<file path="src/rtl/any1_inst_align.sv">
// -----------------------------------------------------------------------------
// any1_inst_align
//
// Instruction-align stage between L1 fetch and decode. It takes one 512-bit
// cache line with its fetch ip and branch prediction. It then emits the line's
// 64-bit instructions one per cycle, starting at the fetch slot. Emission stops
// after slot 7 or after a predicted-taken branch. Each instruction is tagged
// with its ip, predicted next ip, stream id and a wrapping rob id (rid).
//
// Optional build macro:
//   ANY1_ALIGN_NOP_SKIP_EN - when defined, NOP slots (opcode 0x3F) are
//                            stepped over internally, one slot per cycle,
//                            with out_valid_o low and no rid increment.
//
// Ports:
//   clk_i, rst_i           clock, synchronous active-high reset
//   flush_i                redirect; drops the line in progress
//   in_valid_i/in_ready_o  line handshake
//   in_line_i              cache line (8 x 64-bit instructions)
//   in_ip_i                fetch ip (bits [2:0] zero)
//   in_pip_i, in_pt_i      predicted target / predict-taken for the line
//   in_stream_i            stream id
//   out_valid_o/out_ready_i instruction handshake
//   out_ir_o               instruction word
//   out_ip_o, out_pip_o    instruction ip / predicted next ip
//   out_pt_o               predict-taken (only on the terminating instruction)
//   out_stream_o, out_rid_o stream id / rob id
//
// The opcode is taken as ir[7:0].
// -----------------------------------------------------------------------------
module any1_inst_align #(
  parameter int AWID  = 32,
  parameter int LINEW = 512,
  parameter int RIDW  = 6
) (
  input  logic             clk_i,
  input  logic             rst_i,
  input  logic             flush_i,
  input  logic             in_valid_i,
  output logic             in_ready_o,
  input  logic [LINEW-1:0] in_line_i,
  input  logic [AWID-1:0]  in_ip_i,
  input  logic [AWID-1:0]  in_pip_i,
  input  logic             in_pt_i,
  input  logic [5:0]       in_stream_i,
  output logic             out_valid_o,
  input  logic             out_ready_i,
  output logic [63:0]      out_ir_o,
  output logic [AWID-1:0]  out_ip_o,
  output logic [AWID-1:0]  out_pip_o,
  output logic             out_pt_o,
  output logic [5:0]       out_stream_o,
  output logic [RIDW-1:0]  out_rid_o
);

  localparam int BW = AWID - 6;

  typedef enum logic {IDLE, EMIT} state_t;

  state_t            state_q, state_d;
  logic [LINEW-1:0]  line_q, line_d;
  logic [BW-1:0]     base_q, base_d;
  logic [2:0]        slot_q, slot_d;
  logic [AWID-1:0]   pip_q, pip_d;
  logic              pt_q, pt_d;
  logic [5:0]        stream_q, stream_d;
  logic [RIDW-1:0]   rid_q, rid_d;

  logic [63:0]       ir_cur;
  logic [7:0]        op;
  logic              is_br, is_last, skip, emit, fire, accept;
  logic [AWID-1:0]   cur_ip, ip_p8;

  // Low ip bits are always zero and carry no information.
  logic unused_ip_lo;
  assign unused_ip_lo = ^in_ip_i[2:0];

  assign ir_cur = line_q[{slot_q, 6'd0} +: 64];
  assign op     = ir_cur[7:0];
  // Branch opcodes: 0x40 and 0x48..0x4F.
  assign is_br  = (op == 8'h40) || (op[7:3] == 5'b01001);
  assign is_last = (slot_q == 3'd7) || (pt_q && is_br);

`ifdef ANY1_ALIGN_NOP_SKIP_EN
  assign skip = (op == 8'h3F);
`else
  assign skip = 1'b0;
`endif

  assign emit   = (state_q == EMIT);
  assign cur_ip = {base_q, slot_q, 3'b000};
  assign ip_p8  = cur_ip + AWID'(8);

  // Handshake: in_ready depends combinationally on out_ready (zero-bubble
  // reload on the last transfer) but never on in_valid.
  assign out_valid_o = emit && !skip;
  assign fire        = out_valid_o && out_ready_i;
  assign in_ready_o  = !flush_i && (!emit || (fire && is_last));
  assign accept      = in_valid_i && in_ready_o;

  // State register
  always_ff @(posedge clk_i) begin
    if (rst_i) begin
      state_q  <= IDLE;
      line_q   <= '0;
      base_q   <= '0;
      slot_q   <= '0;
      pip_q    <= '0;
      pt_q     <= 1'b0;
      stream_q <= '0;
      rid_q    <= '0;
    end else begin
      state_q  <= state_d;
      line_q   <= line_d;
      base_q   <= base_d;
      slot_q   <= slot_d;
      pip_q    <= pip_d;
      pt_q     <= pt_d;
      stream_q <= stream_d;
      rid_q    <= rid_d;
    end
  end

  // Next-state logic
  always_comb begin
    state_d  = state_q;
    line_d   = line_q;
    base_d   = base_q;
    slot_d   = slot_q;
    pip_d    = pip_q;
    pt_d     = pt_q;
    stream_d = stream_q;
    // A transfer on a flush cycle still consumes a rid.
    rid_d    = fire ? rid_q + RIDW'(1) : rid_q;
    if (flush_i) begin
      state_d = IDLE;
    end else if (accept) begin
      state_d  = EMIT;
      line_d   = in_line_i;
      base_d   = in_ip_i[AWID-1:6];
      slot_d   = in_ip_i[5:3];
      pip_d    = in_pip_i;
      pt_d     = in_pt_i;
      stream_d = in_stream_i;
    end else if (emit) begin
      if (fire) begin
        if (is_last) state_d = IDLE;
        else         slot_d  = slot_q + 3'd1;
      end else if (skip) begin
        if (slot_q == 3'd7) state_d = IDLE;
        else                slot_d  = slot_q + 3'd1;
      end
    end
  end

  // Output logic: data fields are zero whenever nothing is presented.
  always_comb begin
    out_ir_o     = '0;
    out_ip_o     = '0;
    out_pip_o    = '0;
    out_pt_o     = 1'b0;
    out_stream_o = '0;
    out_rid_o    = '0;
    if (out_valid_o) begin
      out_ir_o     = ir_cur;
      out_ip_o     = cur_ip;
      out_stream_o = stream_q;
      out_rid_o    = rid_q;
      out_pt_o     = is_last && pt_q;
      out_pip_o    = (is_last && pt_q) ? pip_q : ip_p8;
    end
  end

endmodule
</file>
<file path="config.mk">
export PLATFORM = asap7
export DESIGN_NAME = any1_inst_align
export DESIGN_NICKNAME = d
export VERILOG_FILES = /design/src/rtl/any1_inst_align.sv
export SDC_FILE = /design/constraint.sdc
export NUM_CORES = 1
export LEC_CHECK = 0
export ABC_AREA = 1
export ABC_CLOCK_PERIOD_IN_PS = 330
export BUFFER_PORTS_ARGS = -buffer_cell BUFx2_ASAP7_75t_R
export CAP_MARGIN = 20
export CORE_ASPECT_RATIO = 2
export CORE_UTILIZATION = 51
export CORNER = BC
export DETAILED_ROUTE_END_ITERATION = 16
export GPL_TIMING_DRIVEN = 0
export PLACE_DENSITY = 0.78
export SETUP_SLACK_MARGIN = 30.0
export SLEW_MARGIN = 40
export SYNTH_ARGS = -nofsm -noshare
export SYNTH_HDL_FRONTEND = slang
export SYNTH_SLANG_ARGS = --single-unit
export TNS_END_PERCENT = 1
</file>
<file path="constraint.sdc">
# times in ps, capacitances in fF
create_clock -name clk_i -period 330 [get_ports clk_i]
set_input_delay 49.5 -clock clk_i [delete_from_list [all_inputs] [get_ports clk_i]]
set_output_delay 49.5 -clock clk_i [all_outputs]
set_load 2 [all_outputs]
</file>
* Word-level counts from Yosys, hierarchy flattened
Cells that the tools add are included.
** Cells by class
- Reduce and logical (&&, ||, !) cells :: 16
- Add/sub/neg operators :: 3
- Eq/ne operators :: 4
- Mux-type cells :: 15
- Shifts and indexed selects :: 1
- Bitwise logic cells :: 1
** Operators with widths (number)
- indexed part select 512 x 10 -> 64 bit :: 1
- 2-to-1 mux 32 bit :: 3
- 2-to-1 mux 64 bit :: 1
- adder 32 x 4 -> 32 bit (second input constant) :: 1
- 2-to-1 mux 3 bit :: 4
- 2-to-1 mux 6 bit :: 2
- equality test 8 x 7 -> 1 bit (second input constant) :: 1
- adder 6 x 1 -> 6 bit (second input constant) :: 1
- logical AND 1 bit :: 6
- equality test 5 x 4 -> 1 bit (second input constant) :: 1
- 2-to-1 mux 1 bit :: 5
- AND reduction 4 bit :: 1
- nonzero test 2 bit :: 2
- adder 3 x 1 -> 3 bit (second input constant) :: 1
- equality test 3 bit (second input constant) :: 1
- logical OR 1 bit :: 3
- zero test 1 bit :: 2
- inequality test 2 x 1 -> 1 bit (second input constant) :: 1
- AND reduction 2 bit :: 1
- OR reduction 2 bit :: 1
- NOT 1 bit :: 1
** Word-level totals
- Input bits :: 588
- Bits in registers :: 587
- Output and inout port bits :: 143
- Word-level logic and storage cells :: 48

* Longest topological paths before layout
Gate-level depths: netlist of run 1.
- Word-level depth :: 11
- Gate-level depth with buffers :: 18
- Gate-level depth less buffers :: 14

* Least setup slack after synthesis of run 1
OpenSTA, ideal clock, no wires.
- Kind :: register -> output
- Start point :: register slot_q[0]
- End point :: output port out_pip_o[31]
- Buffers on the path :: 3
- Data required time :: 280.5 ps
- Setup slack :: -0.8 ps
- Stages on the path, launching flop included :: 15
- Arrival time :: 281.3 ps
- Cells stage by stage :: DFFHQNx1 BUFx6f BUFx6f BUFx6f NOR2x2 AND3x1 AND3x1 AND3x1 NAND2x1 NOR2x2 NAND2x1 NOR2x1 NAND2x1 XNOR2x2 AOI21x1
** Between the ends
- Longest elaborated chain between the ends :: 8
- Elaborated cells between the ends (all ways) :: 11
- Classes of those cells :: add/sub (1); eq/ne (3); shift (1); mux (2); reduce/logical (4)
** RTL lines
- start, declared :: line 63 : logic [2:0] slot_q, slot_d;
- start signal, assigned :: line 116 : slot_q <= slot_d;
- indexed part select 512 x 10 -> 64 bit :: line 78 : assign ir_cur = line_q[{slot_q, 6'd0} +: 64];
- equality test 8 x 7 -> 1 bit / equality test 5 x 4 -> 1 bit (equally long branches) :: line 81 : assign is_br = (op == 8'h40) || (op[7:3] == 5'b01001);
- logical OR 1 bit :: line 81
- logical AND 1 bit :: line 82 : assign is_last = (slot_q == 3'd7) || (pt_q && is_br);
- logical OR 1 bit :: line 82
- logical AND 1 bit :: line 170 : out_pip_o = (is_last && pt_q) ? pip_q : ip_p8;
- 2-to-1 mux 32 bit (*) :: line 170
- 2-to-1 mux 32 bit (*) :: line 164 : if (out_valid_o) begin
- end, declared :: line 50 : output logic [AWID-1:0] out_pip_o,
Mark *: on every way between the ends. The rest lies on a longest branch, timed or not.

* Worst setup path after layout of run 1
- Start point :: register slot_q[0]
- End point :: output port in_ready_o
** Between the ends
- Longest elaborated chain between the ends :: 8
- Elaborated cells between the ends (all ways) :: 10
- Classes of those cells :: eq/ne (3); shift (1); reduce/logical (6)
** RTL lines
- indexed part select 512 x 10 -> 64 bit :: line 78
- equality test 8 x 7 -> 1 bit / equality test 5 x 4 -> 1 bit (equally long branches) :: line 81
- logical OR 1 bit :: line 81
- logical AND 1 bit :: line 82
- logical OR 1 bit (*) :: line 82
- logical AND 1 bit (*) :: line 98 : assign in_ready_o = !flush_i && (!emit || (fire && is_last));
- logical OR 1 bit (*) :: line 98
- logical AND 1 bit (*) :: line 98
- end, declared :: line 40 : output logic in_ready_o,
Marks and branches as above.

==> reports/results.tsv, run 1 <==
metric	value	unit
drt_wl_cell	2.776	um
synth_xor_xnor_area_share	0.3091	%
antennaDiodeCount	0	
failed_checks	setup timing	
final_cell_count_no_fill	5652	
syn_inst	3776	
syn_area	467.0	sq um
maxCapViolCount	0	
fp.dieW	23.40	um
io_count	731	
cts_buffer_depth	3	
fin_hold_ws	4.207	ps
fmaxAchievable	2510	MHz
crit_family	buffers and inverters	
clkLatencyLatePin	73	ps
initial_utilization	51.32	%
vdd_drop_max	13.54	mV
core_area	909.9	sq um
routed-wl-m4	2922	um
synth_compound_area_share	38.75	%
globalplace.congestion	0.6192	
rows	158	
ys_seq_area_share	36.65	%
finalHoldViolCount	0	
layout.filler_cells	4148	
die-height	44.79	um
critical_path_data_required_time	281	ps
layout-area-overhead-vs-synth	31.21	%
total_leakage_power	368.1	nW
cts_inserted_buffers	28	
worstSetupStartpoint	slot_q[0]	
min_period	398.4	ps
unrepaired_setup_endpoints_after_global_routing	true	
post_route_cells_drive_above_1_share	36.94	%
grt_first_pass_wirelength	22820	um
routed_wirelength	15690	um
vias	42737	
cts_root_buffer	BUFx16f	
placed_area	529.8	sq um
timing.final.setup_violations	202	
crit-reg2reg-launch	slot_q[0]	
drt.antenna.violating_nets	0	
worstMarginPinSlew	63.80	ps
routed_via_density	7.561	
worstSetupStartpointType	flop	
post_synth_and_or_nand_nor_area_fraction	15.06	%
worst-setup-path-type	flop to output port	
die-area	0.001048	sq mm
postLayoutCellArea	612.8	sq um
synth_adder_area_share	0	%
synth.ff_latch_count	587	
clk_pin_slew_worst_paths	24	ps
cp.arrival	349	ps
critical_path.n_buffers_inverters	7	
buffer_ports.inserted	723	
critical_path_peak_fanout	10	
cts_num_sinks	587	
via_count_of_the_first_global_routing_pass	38923	
power.density	11420	mW/mm^2
design.final.nets	5903	
critical_path.cell_chain	BUFx6f -> BUFx12f -> BUFx12f -> BUFx6f -> NAND2x1 -> AOI21x1 -> OAI21x1 -> NAND2x1 -> NOR2x1 -> AOI21x1 -> OAI21x1 -> NAND2x1 -> AOI21x1 -> BUFx6f -> BUFx3 -> BUFx2	
slew-limit-headroom	80.06	%
drt_first_pass_iters	8	
end_kind	output port	
yosysUniqueCellTypes	31	
fin_crit_share	120.7	%
detailedRoute.firstIterationViolations	988	
yosys_warnings	1	
place_inst	4817	
m2_wire_length	5228	um
globalRouteTotalUtil	17.26	%
status	finished, violations left	
detailedPlacementHpwl	11570	um
critical-path-max-stage-delay	38	ps
post-layout-total-power	0.006999	W
synth_comb_area_leader	compound AO/OA/AOI/OAI gates	
finalMaxSlewViolations	0	
clock_skew	10.67	ps
routed-wl-m3	7237	um
grt.overflow.total	0	
grt_max_degree	29	
cpMaxStageDelayCell	DFFHQNx1	
htree_levels	1	
cts_tree	done	
min-delay-start	in_line_i[104]	
totalNegativeSetupSlack	-4558	ps
syn_avg_cell_area	0.1237	sq um
holdCritPathClass	input port to flop	
drc	0	
setup_slack	-68.41	ps
==> kinds of logic (layout without fill, tap and decap cells) <==
kind of cell           Yosys count  count (layout)
other                            1               3
AND/OR/NAND/NOR                795             795
AO/OA/AOI/OAI                 1689            1689
XOR/XNOR                         9               9
flip-flops                     587             587
buffers and inverters          695            2253
==> synthesized netlist by cell type <==
cell / count / share of area [%]
BUFx5: 1 / 0.025
AND3x1: 19 / 0.36
NOR2x1: 124 / 2.3
DFFHQNx1: 587 / 37
INVx3: 2 / 0.031
BUFx3: 10 / 0.19
NOR3x1: 1 / 0.034
INVx1: 330 / 3.1
AO22x1: 57 / 1.6
NAND3x1: 5 / 0.17
XNOR2x2: 2 / 0.069
TIELOx1: 1 / 0.0094
AO32x1: 10 / 0.25
INVx2: 1 / 0.012
AND4x1: 2 / 0.044
AO21x1: 707 / 13
NOR2x2: 3 / 0.094
OAI22x1: 14 / 0.44
XOR2x2: 7 / 0.24
NAND2x1: 623 / 12
AO221x1: 112 / 3.5
NAND2x2: 1 / 0.031
OAI21x1: 51 / 1.3
AOI211x1: 3 / 0.11
OA21x2: 6 / 0.13
OR4x1: 5 / 0.11
AND2x2: 12 / 0.22
BUFx2: 321 / 5.0
BUFx6f: 18 / 0.56
BUFx4f: 12 / 0.30
AOI21x1: 729 / 18
==> per-layer routing <==
metal	global-route usage, %	vias up
M1	-	15772
M7	0	-
M4	7.437	297
M3	33.86	4013
M5	2.240	6
M6	0	0
M2	40.81	22649
==> through the flow <==
step	setup WS (ps)	util [%]
after floorplan	20.77	-
after global placement	-33.16	58.22
after detailed placement	-34.78	58.22
after CTS	-67.23	67.10
after global routing	-79.68	67.34
final	-68.41	67.34
==> placed cells by master (no fill, tap or decap), types with 14 or more instances in the layout <==
master | synthesis | layout
BUFx24 | 0 | 31
OAI21x1 | 51 | 51
BUFx3 | 10 | 82
AOI21x1 | 729 | 729
AO22x1 | 57 | 57
NOR2x1 | 124 | 119
OAI22x1 | 14 | 14
BUFx4f | 12 | 34
DFFHQNx1 | 587 | 587
AO21x1 | 707 | 707
BUFx2 | 321 | 1681
NAND2x1 | 623 | 619
BUFx6f | 18 | 60
AO221x1 | 112 | 112
BUFx12f | 0 | 15
INVx1 | 330 | 328
==> worst register-to-register path: stages, from the launching register on <==
cell and delay [ps]:
DFFHQNx1 39, BUFx6f 20, BUFx12f 18, BUFx12f 20, BUFx6f 13, NAND2x1 8, AOI21x1 10, OAI21x1 9
NAND2x1 12, NOR2x1 11, NAND3x1 13, OAI21x1 13, NAND2x1 12, AOI21x1 16, BUFx6f 24, BUFx6f 27
BUFx3 36, AO21x1 24, AOI21x1 11
==> sequential cells by signal (all words and copies together) (netlist names) <==
| name | count |
|---|---|
| base_q | 26 |
| emit | 1 |
| line_q | 512 |
| pip_q | 32 |
| pt_q | 1 |
| rid_q | 6 |
| slot_q | 3 |
| stream_q | 6 |
==> what timing repair did <==
action,in CTS,in global routing
endpoints found under the hold margin,580,0
pin swaps,14,7
setup buffers,27,2
cloned,2,1
hold buffers,752,0
gates resized for setup,202,65
setup endpoints to repair,676,674
==> power by group <==
group	internal (W)	switching [W]
logic	0.000716	0.000838
registers	0.00284	0.0000904
clock network	0.00152	0.000989
total	0.00508	0.00192
==> path summary, 6_finish.rpt <==
| path | endpoint | slack, ps | cells after the start |
|---|---|---|---|
| max | in_ready_o | -68 | 16 |
| min | line_q[104] | 4 | 4 |
| max reg2reg | base_q[1] | -17 | 18 |
| min reg2reg | line_q[211] | 46 | 2 |
==> cell type report <==
class,count,area [sq um],area share [%]
inverters,333,14.83,2.420
flip-flops and latches,587,171.2,27.93
repair buffers,1507,111.1,18.14
clock inverters,6,0.8019,0.1309
tie cells,3,0.1312,0.02141
clock buffers,45,16.62,2.713
plain buffers,362,34.89,5.694
multi-input cells,2493,254.0,41.45
well taps,316,9.215,1.504
No activity file was read; power rests on OpenSTA's default activity.
==> run 2: changes to the inputs <==
- SKIP_LAST_GASP: not set -> 1
==> reports/results.tsv, run 2 (synthesis gave the netlist of run 1 again) <==
metric	value	unit	change
worstMarginPinSlew	68.04	ps	+4.245 ps
cts_num_sinks	587		unchanged
grt_first_pass_wirelength	22810	um	about the same
cts_inserted_buffers	28		unchanged
min_period	401.2	ps	+2.824 ps
flip_flop_count_of_the_largest_register_after_layout	512		unchanged
mostFrequentLayoutCell	BUFx2		
rows	158		unchanged
fin_crit_share	121.6	%	+0.86 points
io_count	731		unchanged
grt.overflow.total	0		unchanged
place_inst	4817		unchanged
routed_wirelength	15620	um	-0.43%
htree_levels	1		unchanged
clk_pin_slew_worst_paths	17	ps	-6 ps
fmaxAchievable	2492	MHz	-0.70%
most-common-layout-cells	BUFx2, AOI21x1, AO21x1		
cts_tree	done		
antennaDiodeCount	0		unchanged
fp.dieW	23.40	um	unchanged
final_cell_count_no_fill	5651		-0.018%
clkLatencyLatePin	73	ps	about the same
layout-area-overhead-vs-synth	30.01	%	
placed_area	529.8	sq um	unchanged
drt.antenna.violating_nets	0		unchanged
end_kind	output port		
failed_checks	setup timing		
core_area	909.9	sq um	unchanged
critical_path_peak_fanout	10		unchanged
vias	42513		-0.52%
internal_power	0.005055	W	-0.51%
power.density	11470	mW/mm^2	+0.44%
finalHoldViolCount	0		unchanged
power_switching	0.001911	W	-0.37%
worstSetupStartpointType	flop		
slew-limit-headroom	78.74	%	-1.3 points
buffer_ports.inserted	723		unchanged
via_count_of_the_first_global_routing_pass	38971		+0.12%
globalRouteTotalUtil	17.26	%	about the same
die-height	44.79	um	unchanged
initial_utilization	51.32	%	unchanged
worst-setup-path-type	flop to output port		
unrepaired_setup_endpoints_after_global_routing	true		
postLayoutCellArea	607.2	sq um	-0.91%
power.clock.fraction	36.1	%	+0.2 points
comb_power_share	21.8	%	-0.4 points
finalCoreUtilization	66.73	%	-0.61 points
holdCritPathClass	input port to flop		
grt_max_degree	29		unchanged
cts_root_buffer	BUFx16f		
detailedRoute.firstIterationViolations	957		-3.1%
finalMaxSlewViolations	0		unchanged
critical_path_data_required_time	281	ps	about the same
vdd_drop_max	12.54	mV	-7.4%
status	finished, violations left		
drt_wl_cell	2.764	um	-0.41%
setup_slack	-71.23	ps	-2.824 ps
die-area	0.001048	sq mm	unchanged
power.share.sequential	42.1	%	+0.2 points
reg.largest.list	line_q (512), pip_q (32), base_q (26)		
design.final.nets	5902		-0.017%
top_register	line_q		
timing.final.setup_violations	598		+200%
post_route_cells_drive_above_1_share	36.91	%	about the same
clock_skew	10.20	ps	-0.4703 ps
cts_buffer_depth	3		unchanged
routed_via_density	7.523		-0.51%
maxCapViolCount	0		unchanged
cp.arrival	352	ps	+3 ps
detailedPlacementHpwl	11570	um	unchanged
switching_share	27.43	%	+0.028 points
total_leakage_power	360.1	nW	-2.2%
layout.filler_cells	4184		+0.87%
drc	0		unchanged
globalplace.congestion	0.6192		unchanged
drt_first_pass_iters	4		-4
==> run 2: final timing paths <==
check	startpoint	end	slack [ps]	depth (start not counted)
worst max register to register	slot_q[0]	line_q[342]	-25	18
worst max-delay path	slot_q[2]	out_pip_o[31]	-71	14
worst min-delay path	in_line_i[507]	line_q[507]	5	4
worst min register to register	line_q[300]	line_q[300]	46	2
==> run 2: worst max-delay path, stage by stage, from the launching register on <==
cell and delay (ps):
DFFHQNx1 39, BUFx4f 20, INVx5 13, BUFx6f 21
AND3x4 26, AND3x4 18, AND3x4 18, NAND2x2 12
NOR2x2 12, NAND2x2 12, NOR2x2 12, NAND2x2 11
XNOR2x2 26, AOI21x1 8, BUFx3 15
==> run 2: repair_timing <==
item	in CTS	in global routing
setup buffers	27	2
hold endpoints to repair	580	0
pin swaps	13	3
setup endpoints to repair	676	677
hold buffers	751	0
gates resized for setup	54	7
cloned	2	1
==> run 2: layout make-up <==
| class | count | area [sq um] | area share (%) |
|---|---|---|---|
| Multi-Input combinational cell | 2493 | 253.8 | 41.80 |
| Sequential cell | 587 | 171.2 | 28.19 |
| Timing Repair Buffer | 1506 | 110.8 | 18.24 |
| Buffer | 362 | 29.89 | 4.923 |
| Clock buffer | 45 | 16.62 | 2.737 |
| Inverter | 333 | 14.80 | 2.437 |
| Tap cell | 316 | 9.215 | 1.518 |
| Clock inverter | 6 | 0.8019 | 0.1321 |
| Tie cell | 3 | 0.1312 | 0.02161 |
==> run 2: power by group through the flow <==
stage	sequential [W]	combinational (W)	clock, W
final	0.00293	0.00152	0.00251
after detailed placement	0.00302	0.00127	0
after CTS	0.00294	0.00149	0.00250
after global routing	0.00293	0.00157	0.00257
after floorplan	0.00301	0.000917	0
after global placement	0.00302	0.00126	0
==> run 2: per-layer routing <==
layer  up-vias  routed length [um]  track usage [%]
M4         314                2951            7.659
M7           -                   2          0.02629
M5          12                 330            2.414
M6           2                  10          0.05277
M3        3899                7175            33.80
M1       15770                   -                -
M2       22516                5151            40.47
==> run 2: metrics by stage <==
stage	hold slack, ps	total power, W	setup WS, ps	setup TNS, ps
global placement	44.99	0.004284	-33.16	-7488
CTS	0.005773	0.006927	-67.23	-7056
finish	4.849	0.006966	-71.23	-11995
floorplan	43.23	0.003926	20.77	0
detailed placement	45.45	0.004294	-34.78	-8060
global route	0.9315	0.007070	-78.42	-16226
==> run 3: changes to the inputs <==
- PLACE_DENSITY: 0.78 -> 0.79
- REMOVE_ABC_BUFFERS: not set -> 1
- SETUP_SLACK_MARGIN: 30.0 -> 50.0
==> reports/results.tsv, run 3 (synthesis gave the netlist of run 1 again) <==
metric	value	unit	change
status	finished, violations left		
failed_checks	setup timing		
cts_buffer_depth	3		unchanged
reg.largest.list	line_q (512), pip_q (32), base_q (26)		
detailedPlacementHpwl	9169	um	-21%
clock_skew	11.98	ps	+1.775 ps
htree_levels	1		unchanged
power_switching	0.001899	W	-0.59%
grt_first_pass_wirelength	21230	um	-6.9%
switching_share	28.08	%	+0.65 points
io_count	731		unchanged
fmaxAchievable	2131	MHz	-15%
post-layout-total-power	0.006763	W	-2.9%
grt_max_degree	93		+220%
min-delay-start	in_ip_i[22]		
routed_via_density	7.752		+3.0%
timing.critical_path.mode_cell	BUFx6f		
cts_root_buffer	BUFx16f		
initial_utilization	51.32	%	unchanged
dp_slack	-257.6	ps	-222.8 ps
cts_num_sinks	587		unchanged
worstSetupStartpoint	slot_q[1]		
via_count_of_the_first_global_routing_pass	37168		-4.6%
globalplace.congestion	0.5612		-9.4%
cts_inserted_buffers	27		-3.6%
drt_first_pass_iters	7		+3
power.share.sequential	43.4	%	+1.3 points
globalRouteTotalUtil	15.64	%	-1.6 points
core_area	909.9	sq um	unchanged
buffer_ports.inserted	724		+0.14%
finalMaxSlewViolations	0		unchanged
clk_pin_slew_worst_paths	22	ps	+5 ps
design.final.nets	5572		-5.6%
cts_tree	done		
unrepaired_setup_endpoints_after_global_routing	true		
clkLatencyLatePin	70	ps	-2 ps
mostFrequentLayoutCell	BUFx2		
drt.antenna.violating_nets	0		unchanged
power.density	11160	mW/mm^2	-2.7%
post_route_cells_drive_above_1_share	32.95	%	-4.0 points
die-height	44.79	um	unchanged
grt.overflow.total	0		unchanged
finalHoldViolCount	0		unchanged
holdCritPathClass	input port to flop		
critical_path_data_required_time	379	ps	+99 ps
vdd_drop_max	10.98	mV	-12%
setup_slack	-139.4	ps	-68.13 ps
flip_flop_count_of_the_largest_register_after_layout	512		unchanged
worstMarginPinSlew	248.6	ps	+180.6 ps
timing.final.setup_violations	669		+12%
top_register	line_q		
layout-area-overhead-vs-synth	29.72	%	
maxCapViolCount	0		unchanged
cpMaxStageDelayCell	DFFHQNx3		
cp.arrival	519	ps	+167 ps
power.clock.fraction	33.3	%	-2.8 points
rows	158		unchanged
routed_wirelength	14520	um	-7.1%
drc	0		unchanged
comb_power_share	23.3	%	+1.5 points
slew-limit-headroom	22.30	%	-56 points
die-area	0.001048	sq mm	unchanged
detailedRoute.firstIterationViolations	1192		+25%
vias	41242		-3.0%
antennaDiodeCount	0		unchanged
most-common-layout-cells	BUFx2, AOI21x1, AO21x1		
internal_power	0.004864	W	-3.8%
critical-path-max-stage-delay	53	ps	+14 ps
worstSetupStartpointType	flop		
min_period	469.4	ps	+68.13 ps
fin_crit_share	142.2	%	+21 points
total_leakage_power	373.5	nW	+3.7%
worst-setup-path-type	flop to flop		
end_kind	flop		
fp.dieW	23.40	um	unchanged
critical_path_peak_fanout	52		+42
drt_wl_cell	2.728	um	-1.3%
crit-reg2reg-launch	slot_q[1]		
critical_path.cell_chain	BUFx6f -> INVx8 -> BUFx16f -> OAI21x1 -> NAND3x1 -> AOI21x1 -> NAND3x1 -> OAI21x1 -> NAND2x1 -> AOI21x1 -> BUFx6f -> BUFx6f -> BUFx12f -> BUFx12f -> BUFx12f -> BUFx6f -> BUFx6f -> BUFx6f -> BUFx12f -> AO21x1 -> AOI21x1		
run 3: cell type report:
type | instances | area [sq um]
fill | 3604 | 304.1
multi-input combinational | 2493 | 254.0
sequential | 587 | 171.3
timing repair buffer | 1536 | 140.1
inverter | 333 | 15.28
clock buffer | 39 | 13.59
tap | 316 | 9.215
clock inverter | 10 | 1.939
timing repair inverter | 3 | 0.2916
tie | 3 | 0.1312
run 3: power groups by stage:
stage / Combinational, W / Sequential (W) / Clock, W
3_3_place_gp: 0.00205 / 0.00307 / 0
2_1_floorplan: 0.00107 / 0.00304 / 0
4_1_cts: 0.00151 / 0.00293 / 0.00225
6_report: 0.00158 / 0.00293 / 0.00225
5_1_grt: 0.00162 / 0.00293 / 0.00232
3_5_place_dp: 0.00128 / 0.00303 / 0
run 3: routing by layer:
| layer | wire (um) | vias to the layer above | GRT usage (%) |
|---|---|---|---|
| M7 | 0 | - | 0 |
| M6 | 2 | 0 | 0 |
| M5 | 240 | 9 | 1.444 |
| M4 | 2954 | 264 | 8.405 |
| M3 | 6666 | 3998 | 29.94 |
| M2 | 4650 | 21862 | 36.90 |
| M1 | - | 15109 | - |
run 3: worst max-delay path, delay by kind of cell, from the launching register on:
| kind | cells | cell delay [ps] |
|---|---|---|
| flip-flops | 1 | 53 |
| buffers and inverters | 12 | 200 |
| AO/OA/AOI/OAI | 6 | 86 |
| AND/OR/NAND/NOR | 3 | 47 |
run 3: worst paths after layout:
path	end	cells after the start	slack, ps
worst max-delay path	line_q[249]	21	-139
worst min register to register	line_q[232]	2	46
worst min-delay path	base_q[16]	3	1
worst max register to register	line_q[249]	21	-139
run 3: what timing repair did:
item	CTS	global route
setup buffers	53	47
resized for setup	74	11
pin swaps	23	16
endpoints found under the hold margin	568	6
setup endpoints to repair	680	686
cloned	16	4
hold buffers	569	6
run 3: stage by stage:
step | TNS [ps] | hold WS (ps) | util [%] | instance area (sq um) | instances
floorplan | -991980 | 42.84 | - | 438.7 | 3416
global placement | -1466890 | 44.51 | 55.02 | 500.7 | 4456
detailed placement | -117743 | 44.99 | 58.37 | 531.1 | 4576
CTS | -40763 | 0.09425 | 65.94 | 600.0 | 5263
global route | -60129 | -1.593 | 66.58 | 605.8 | 5320
finish | -57616 | 1.099 | 66.58 | 605.8 | 5320
